--- src/rtl/ti_sbox_sched_if.sv ---
// Signal bundle between the round controller / TI S-box datapath and the layer scheduler.
// The rnd field is present only when TI_SBOX_REFRESH_EN is defined.
interface ti_sbox_sched_if #(
  parameter int NWORDS = 32
);
  // Handshake: start is a request that is taken only in a cycle where busy=0.
  // It is accepted at that clock edge, and busy rises in the next cycle.
  // done pulses for one cycle with busy=0 once every result word is written.
  logic                start;
  logic                busy;
  logic                done;

  logic [6*NWORDS-1:0] state_in_sh1;
  logic [6*NWORDS-1:0] state_in_sh2;
  logic [6*NWORDS-1:0] state_in_sh3;
  logic [6*NWORDS-1:0] state_out_sh1;
  logic [6*NWORDS-1:0] state_out_sh2;
  logic [6*NWORDS-1:0] state_out_sh3;

  logic [5:0]          sb_in_sh1;
  logic [5:0]          sb_in_sh2;
  logic [5:0]          sb_in_sh3;
  logic                sb_en;
  logic [5:0]          sb_out_sh1;
  logic [5:0]          sb_out_sh2;
  logic [5:0]          sb_out_sh3;

`ifdef TI_SBOX_REFRESH_EN
  logic [11:0]         rnd;

  modport master (
    output start, state_in_sh1, state_in_sh2, state_in_sh3,
    output sb_out_sh1, sb_out_sh2, sb_out_sh3, rnd,
    input  busy, done, state_out_sh1, state_out_sh2, state_out_sh3,
    input  sb_in_sh1, sb_in_sh2, sb_in_sh3, sb_en
  );

  modport slave (
    input  start, state_in_sh1, state_in_sh2, state_in_sh3,
    input  sb_out_sh1, sb_out_sh2, sb_out_sh3, rnd,
    output busy, done, state_out_sh1, state_out_sh2, state_out_sh3,
    output sb_in_sh1, sb_in_sh2, sb_in_sh3, sb_en
  );
`else
  modport master (
    output start, state_in_sh1, state_in_sh2, state_in_sh3,
    output sb_out_sh1, sb_out_sh2, sb_out_sh3,
    input  busy, done, state_out_sh1, state_out_sh2, state_out_sh3,
    input  sb_in_sh1, sb_in_sh2, sb_in_sh3, sb_en
  );

  modport slave (
    input  start, state_in_sh1, state_in_sh2, state_in_sh3,
    input  sb_out_sh1, sb_out_sh2, sb_out_sh3,
    output busy, done, state_out_sh1, state_out_sh2, state_out_sh3,
    output sb_in_sh1, sb_in_sh2, sb_in_sh3, sb_en
  );
`endif

endinterface

--- src/rtl/ti_sbox_sched.sv ---
// Streams NWORDS 3-share 6-bit words through one pipelined TI S-box and writes results back.
// Optional fresh-mask refresh of the presented shares: define TI_SBOX_REFRESH_EN.
module ti_sbox_sched #(
  parameter int NWORDS = 32,
  parameter int LAT    = 2
) (
  input  logic           clk,
  input  logic           rst,
  ti_sbox_sched_if.slave bus,
  output logic [1:0]     fsm_state
);

  localparam int            CW   = $clog2(NWORDS + 1);
  localparam int            SW   = 6 * NWORDS;
  localparam logic [CW-1:0] LAST = CW'(NWORDS - 1);

  typedef enum logic [1:0] {
    IDLE  = 2'd0,
    FEED  = 2'd1,
    DRAIN = 2'd2
  } state_t;

  state_t         state_q;
  state_t         state_d;

  logic [SW-1:0]  in_sh1_q;
  logic [SW-1:0]  in_sh2_q;
  logic [SW-1:0]  in_sh3_q;
  logic [SW-1:0]  out_sh1_q;
  logic [SW-1:0]  out_sh2_q;
  logic [SW-1:0]  out_sh3_q;

  logic [CW-1:0]  in_cnt_q;
  logic [CW-1:0]  out_cnt_q;
  logic [LAT-1:0] vld_q;
  logic           done_q;

  logic           accept;
  logic           feed;
  logic           wb;
  logic           last_wb;
  logic [5:0]     w1;
  logic [5:0]     w2;
  logic [5:0]     w3;

  assign feed    = (state_q == FEED);
  assign wb      = vld_q[LAT-1];
  assign last_wb = wb && (out_cnt_q == LAST);

  // Next-state logic
  always_comb begin
    state_d = state_q;
    accept  = 1'b0;
    case (state_q)
      IDLE: begin
        if (bus.start) begin
          state_d = FEED;
          accept  = 1'b1;
        end
      end
      FEED: begin
        if (in_cnt_q == LAST) begin
          state_d = DRAIN;
        end
      end
      DRAIN: begin
        if (last_wb) begin
          state_d = IDLE;
        end
      end
      default: state_d = IDLE;
    endcase
  end

  // State, counters and the valid pipe tracking words in flight in the datapath
  always_ff @(posedge clk) begin
    if (rst) begin
      state_q   <= IDLE;
      in_cnt_q  <= '0;
      out_cnt_q <= '0;
      vld_q     <= '0;
      done_q    <= 1'b0;
    end else begin
      state_q  <= state_d;
      done_q   <= (state_q == DRAIN) && last_wb;
      vld_q[0] <= feed;
      for (int i = 1; i < LAT; i++) begin
        vld_q[i] <= vld_q[i-1];
      end
      if (accept) begin
        in_cnt_q  <= '0;
        out_cnt_q <= '0;
      end else begin
        if (feed) begin
          in_cnt_q <= in_cnt_q + CW'(1);
        end
        if (wb) begin
          out_cnt_q <= out_cnt_q + CW'(1);
        end
      end
    end
  end

  // Input share capture; each share has its own register and never meets another share
  always_ff @(posedge clk) begin
    if (rst) begin
      in_sh1_q <= '0;
      in_sh2_q <= '0;
      in_sh3_q <= '0;
    end else if (accept) begin
      in_sh1_q <= bus.state_in_sh1;
      in_sh2_q <= bus.state_in_sh2;
      in_sh3_q <= bus.state_in_sh3;
    end
  end

  // Result write-back into word out_cnt, one word per valid pipe output
  always_ff @(posedge clk) begin
    if (rst) begin
      out_sh1_q <= '0;
      out_sh2_q <= '0;
      out_sh3_q <= '0;
    end else if (wb) begin
      for (int k = 0; k < NWORDS; k++) begin
        if (out_cnt_q == CW'(k)) begin
          out_sh1_q[6*k +: 6] <= bus.sb_out_sh1;
          out_sh2_q[6*k +: 6] <= bus.sb_out_sh2;
          out_sh3_q[6*k +: 6] <= bus.sb_out_sh3;
        end
      end
    end
  end

  // Word select for the datapath input
  always_comb begin
    w1 = '0;
    w2 = '0;
    w3 = '0;
    for (int k = 0; k < NWORDS; k++) begin
      if (in_cnt_q == CW'(k)) begin
        w1 = in_sh1_q[6*k +: 6];
        w2 = in_sh2_q[6*k +: 6];
        w3 = in_sh3_q[6*k +: 6];
      end
    end
  end

`ifdef TI_SBOX_REFRESH_EN
  logic [5:0] r0;
  logic [5:0] r1;

  assign r0 = bus.rnd[5:0];
  assign r1 = bus.rnd[11:6];

  // r0 and r1 each appear in exactly two shares, so the recombined word is unchanged
  assign bus.sb_in_sh1 = feed ? (w1 ^ r0)      : 6'd0;
  assign bus.sb_in_sh2 = feed ? (w2 ^ r1)      : 6'd0;
  assign bus.sb_in_sh3 = feed ? (w3 ^ r0 ^ r1) : 6'd0;
`else
  assign bus.sb_in_sh1 = feed ? w1 : 6'd0;
  assign bus.sb_in_sh2 = feed ? w2 : 6'd0;
  assign bus.sb_in_sh3 = feed ? w3 : 6'd0;
`endif

  assign bus.sb_en         = (state_q != IDLE);
  assign bus.busy          = (state_q != IDLE);
  assign bus.done          = done_q;
  assign bus.state_out_sh1 = out_sh1_q;
  assign bus.state_out_sh2 = out_sh2_q;
  assign bus.state_out_sh3 = out_sh3_q;
  assign fsm_state         = state_q;

endmodule

--- src/flat_wrapper.sv ---
// flat-port wrapper written by rule: the top's interface ports become plain ports
module ti_sbox_sched_flat 
#(
  parameter int NWORDS = 32,
  parameter int LAT    = 2
)
  (clk, rst, fsm_state, bus_start, bus_state_in_sh1, bus_state_in_sh2, bus_state_in_sh3, bus_sb_out_sh1, bus_sb_out_sh2, bus_sb_out_sh3, bus_busy, bus_done, bus_state_out_sh1, bus_state_out_sh2, bus_state_out_sh3, bus_sb_in_sh1, bus_sb_in_sh2, bus_sb_in_sh3, bus_sb_en);
  ti_sbox_sched_if #(.NWORDS(NWORDS)) bus_i ();
  input  logic clk;
  input  logic rst;
  output logic [1:0] fsm_state;
  input wire logic [$bits(bus_i.start)-1:0] bus_start;
  input wire logic [$bits(bus_i.state_in_sh1)-1:0] bus_state_in_sh1;
  input wire logic [$bits(bus_i.state_in_sh2)-1:0] bus_state_in_sh2;
  input wire logic [$bits(bus_i.state_in_sh3)-1:0] bus_state_in_sh3;
  input wire logic [$bits(bus_i.sb_out_sh1)-1:0] bus_sb_out_sh1;
  input wire logic [$bits(bus_i.sb_out_sh2)-1:0] bus_sb_out_sh2;
  input wire logic [$bits(bus_i.sb_out_sh3)-1:0] bus_sb_out_sh3;
  output wire logic [$bits(bus_i.busy)-1:0] bus_busy;
  output wire logic [$bits(bus_i.done)-1:0] bus_done;
  output wire logic [$bits(bus_i.state_out_sh1)-1:0] bus_state_out_sh1;
  output wire logic [$bits(bus_i.state_out_sh2)-1:0] bus_state_out_sh2;
  output wire logic [$bits(bus_i.state_out_sh3)-1:0] bus_state_out_sh3;
  output wire logic [$bits(bus_i.sb_in_sh1)-1:0] bus_sb_in_sh1;
  output wire logic [$bits(bus_i.sb_in_sh2)-1:0] bus_sb_in_sh2;
  output wire logic [$bits(bus_i.sb_in_sh3)-1:0] bus_sb_in_sh3;
  output wire logic [$bits(bus_i.sb_en)-1:0] bus_sb_en;
  assign bus_i.start = bus_start;
  assign bus_i.state_in_sh1 = bus_state_in_sh1;
  assign bus_i.state_in_sh2 = bus_state_in_sh2;
  assign bus_i.state_in_sh3 = bus_state_in_sh3;
  assign bus_i.sb_out_sh1 = bus_sb_out_sh1;
  assign bus_i.sb_out_sh2 = bus_sb_out_sh2;
  assign bus_i.sb_out_sh3 = bus_sb_out_sh3;
  assign bus_busy = bus_i.busy;
  assign bus_done = bus_i.done;
  assign bus_state_out_sh1 = bus_i.state_out_sh1;
  assign bus_state_out_sh2 = bus_i.state_out_sh2;
  assign bus_state_out_sh3 = bus_i.state_out_sh3;
  assign bus_sb_in_sh1 = bus_i.sb_in_sh1;
  assign bus_sb_in_sh2 = bus_i.sb_in_sh2;
  assign bus_sb_in_sh3 = bus_i.sb_in_sh3;
  assign bus_sb_en = bus_i.sb_en;
  ti_sbox_sched #(.NWORDS(NWORDS), .LAT(LAT)) u_core (.clk(clk), .rst(rst), .bus(bus_i), .fsm_state(fsm_state));
endmodule
--- config.mk ---
export PLATFORM = asap7
export DESIGN_NAME = ti_sbox_sched_flat
export DESIGN_NICKNAME = d
export VERILOG_FILES = /design/src/rtl/ti_sbox_sched_if.sv /design/src/rtl/ti_sbox_sched.sv /design/src/flat_wrapper.sv
export SDC_FILE = /design/constraint.sdc
export NUM_CORES = 2
export LEC_CHECK = 0
export ABC_AREA = 1
export ABC_CLOCK_PERIOD_IN_PS = 580
export BUFFER_PORTS_ARGS = -buffer_cell BUFx3_ASAP7_75t_R
export CORE_AREA = 1.5 1.5 39.8 40
export CORNER = TC
export DETAILED_ROUTE_END_ITERATION = 6
export DIE_AREA = 0 0 41.3 41.5
export GPL_TIMING_DRIVEN = 0
export PLACE_DENSITY = 0.78
export SETUP_SLACK_MARGIN = 30.0
export SYNTH_ARGS = -nofsm -noshare
export SYNTH_HDL_FRONTEND = slang
export SYNTH_SLANG_ARGS = --single-unit
--- constraint.sdc ---
# times in ps, capacitances in fF
create_clock -name clk -period 580 [get_ports clk]
set_input_delay 87 -clock clk [delete_from_list [all_inputs] [get_ports clk]]
set_output_delay 87 -clock clk [all_outputs]
set_load 5 [all_outputs]
==> flow_metrics.tcl <==
set metrics [dict create \
    syn_to_final_growth_pct 24.4 \
    maxCapViolations 0 \
    cp.required_ps 493 \
    hold_viol_final 0 \
    synthCells 5975 \
    nets 8429 \
    startpoint_type "flop" \
    design_area_um2 958 \
    violations "setup timing" \
    synth_top_area_share_pct 44.3 \
    synthArstFlopShare_pct 0 \
    tritoncts "done" \
    yosysSeqAreaShare_pct 44.3 \
    drt_iter0_markers 1426 \
    r2r-start "u_core.vld_q[1]" \
    num_rows 142 \
    grt_overflow_total 0 \
    root_buffer "BUFx8" \
    crit_type "reg2out" \
    max-vdd-ir-drop_mv 4.22 \
    rrSetupSlack_ps 202 \
    layout-drive-gt1-share_pct 52.1 \
    hold_start "bus_state_in_sh3[103]" \
    grt_pass1_wl_um 37600 \
    die-area_um2 1710 \
    die_w_um 41.3 \
    port_buffers 1194 \
    syn_area_per_cell_um2 0.129 \
    relSlewSlack_pct 59.0 \
    grt_max_degree 26 \
    worstReg2RegEnd "u_core.bus.state_out_sh3[91]" \
    synth_top_cell_by_area "DFFHQNx1" \
    syn-cell-area_um2 770 \
    core_area_um2 1470 \
    outcome "complete, but fails checks" \
    first_pass_iters 4 \
    critPathCaptureType "primary output" \
    hp-class "in2reg" \
    antennaDiodeCount 0 \
    avgRoutedWirePerCell_um 3.34 \
    die_y_um 41.5 \
    vias 66000 \
    cts_num_sinks 1169 \
    clk_latency_ps 105 \
    synth_most_common_cell "DFFHQNx1" \
    rsz0062_at_grt "true" \
    start_util_pct 52.5 \
    fin_crit_sh_pct 125 \
    max_freq_mhz 1370 \
    final-setup-viol-count 18 \
    pre_cts_ws_ps -67.6 \
    post-route-min-period_ps 728 \
    design.portCount 1196 \
    cp.arrival_ps 641 \
    routed_wl_um 27500 \
    power.density_nw_per_um2 5300 \
    fin_ws_ps -148 \
    fin_skew_ps 9.98 \
    clk_pin_slew_ps 18 \
    vias_per_cell 8.01 \
    r2r_cells 8 \
    ys_ff_latch 1169 \
    p_total_w 0.00508 \
    synth_area_leaders "DFFHQNx1, OA21x2, NAND2x1, OA211x2, INVx1" \
    dpl_cell_area_um2 885 \
    p_leak_nw 989 \
    synth_common_cells "DFFHQNx1, OA21x2, INVx1, NAND2x1, OA211x2" \
    syn_nets 6572 \
    htree_levels 3 \
    place_congestion 0.674 \
    tightest_slew_ps 131 \
    track_usage_pct 18.3 \
    ant_nets 0 \
    holdPathEnd "u_core.in_sh3_q[103]" \
    cts_buffers 66 \
    grt_pass1_vias 56400 \
    ys_warn_count 1 \
    remaining_drc_errors 0 \
    crit_fanout 10 \
    yosysUniqueCellTypes 29 \
    holdPathStages 2 \
    clk_path_buf_depth 3 \
    ys.flop_type "DFFHQNx1" \
    slew_viol_final 0 \
    hpwl_um 21600 \
]
-- cell usage in the layout (no fill, tap or decap), types with 59 or more instances in the layout --
| cell | netlist | layout |
|---|---|---|
| AOI21x1 | 199 | 199 |
| NAND2x1 | 813 | 812 |
| NAND3x1 | 144 | 144 |
| BUFx16f | 0 | 59 |
| DFFHQNx1 | 1169 | 1167 |
| INVx1 | 1014 | 1014 |
| NOR2x1 | 123 | 122 |
| OAI21x1 | 72 | 72 |
| BUFx3 | 21 | 1226 |
| BUFx2 | 458 | 1020 |
| OA211x2 | 560 | 560 |
| AND3x1 | 88 | 86 |
| NOR3x1 | 90 | 90 |
| OA21x2 | 1084 | 1084 |
-- worst max path at each step --
stage,depth (start not counted),slack [ps],end,from
2_1_floorplan,19,42,bus_sb_in_sh1[4],u_core.in_cnt_q[3]
6_report,20,-148,bus_sb_in_sh1[4],u_core.in_cnt_q[1]
3_5_place_dp,20,-68,bus_sb_in_sh1[1],u_core.in_cnt_q[3]
5_1_grt,23,-159,bus_sb_in_sh2[2],u_core.in_cnt_q[0]
3_3_place_gp,20,-65,bus_sb_in_sh1[2],u_core.in_cnt_q[3]
4_1_cts,20,-137,bus_sb_in_sh1[2],u_core.in_cnt_q[1]
-- registers in the layout, indices dropped and copies added, names as in the netlist --
register and flops:
u_core.out_cnt_q 6, u_core.bus.state_out_sh1 192, u_core.in_sh2_q 192, u_core.vld_q 2
u_core.bus.state_out_sh2 192, u_core.in_sh3_q 192, u_core.in_cnt_q 6, u_core.bus.state_out_sh3 192
u_core.bus.done 1, u_core.in_sh1_q 192, u_core.fsm_state 2
-- where the power goes --
| group | internal (W) | switching, W | leakage (nW) | total (W) |
|---|---|---|---|---|
| combinational | 0.000377 | 0.000380 | 690 | 0.000758 |
| clock | 0.000881 | 0.000879 | 39.5 | 0.00176 |
| sequential | 0.00251 | 0.0000457 | 260 | 0.00256 |
-- layout make-up --
| cell class | instances | area [um^2] |
|---|---|---|
| Buffer | 491 | 38.1 |
| Inverter | 1020 | 44.8 |
| Sequential cell | 1169 | 341 |
| Timing Repair Buffer | 1789 | 149 |
| Clock inverter | 22 | 2.65 |
| Tap cell | 356 | 10.4 |
| Fill cell | 7275 | 510 |
| Clock buffer | 95 | 24.1 |
| Multi-Input combinational cell | 3295 | 348 |
-- through the flow --
stage | TNS, ps | std cells | util (%) | hold WS (ps)
after detailed placement | -989 | 7525 | 60.3 | 61.5
after CTS | -2341 | 8226 | 65.1 | 0.307
final | -2311 | 8237 | 65.2 | 9.56
after global routing | -2674 | 8237 | 65.2 | 0.318
after floorplan | 0 | 5975 | - | 48.9
after global placement | -935 | 7525 | 60.3 | 60.8
-- routing by layer --
metal / wire length, um / track usage, % / vias up
M7: 11 / 0.0486 / -
M6: 21 / 0 / 4
M5: 1690 / 6.38 / 28
M4: 4800 / 7.93 / 1106
M3: 11800 / 33.8 / 6454
M2: 9170 / 42.4 / 35300
M1: - / - / 23100
-- critical path, stage by stage, from the launching register on --
cell and delay (ps):
DFFHQNx1 53, BUFx6f 26, INVx2 11, NAND2x1 19
OR3x1 36, OR3x1 34, BUFx4f 27, BUFx6f 29
OA21x2 22, AOI21x1 18, NOR3x1 20, NAND3x1 28
NOR3x1 29, NAND3x1 25, NOR3x1 24, NAND3x1 22
NOR3x1 22, NAND3x1 22, AOI21x1 13, OAI21x1 15
BUFx3 26
-- cells by family (layout without fill, tap and decap cells) --
kind of cell | after synthesis | count (layout) | synth area share, %
buffers and inverters | 1511 | 3417 | 10.6
AND/OR/NAND/NOR | 1320 | 1320 | 17.3
XOR/XNOR | 1 | 1 | 0.0208
flip-flops | 1169 | 1169 | 44.3
AO/OA/AOI/OAI | 1974 | 1974 | 27.8
-- timing repair --
action,CTS,global route
pin swaps,6,17
endpoints found under the setup margin,18,18
resized for setup,49,23
endpoints found under the hold margin,566,1
setup buffers,15,10
gates cloned,3,0
hold buffers,566,1
No activity file was read; power rests on OpenSTA's default activity.
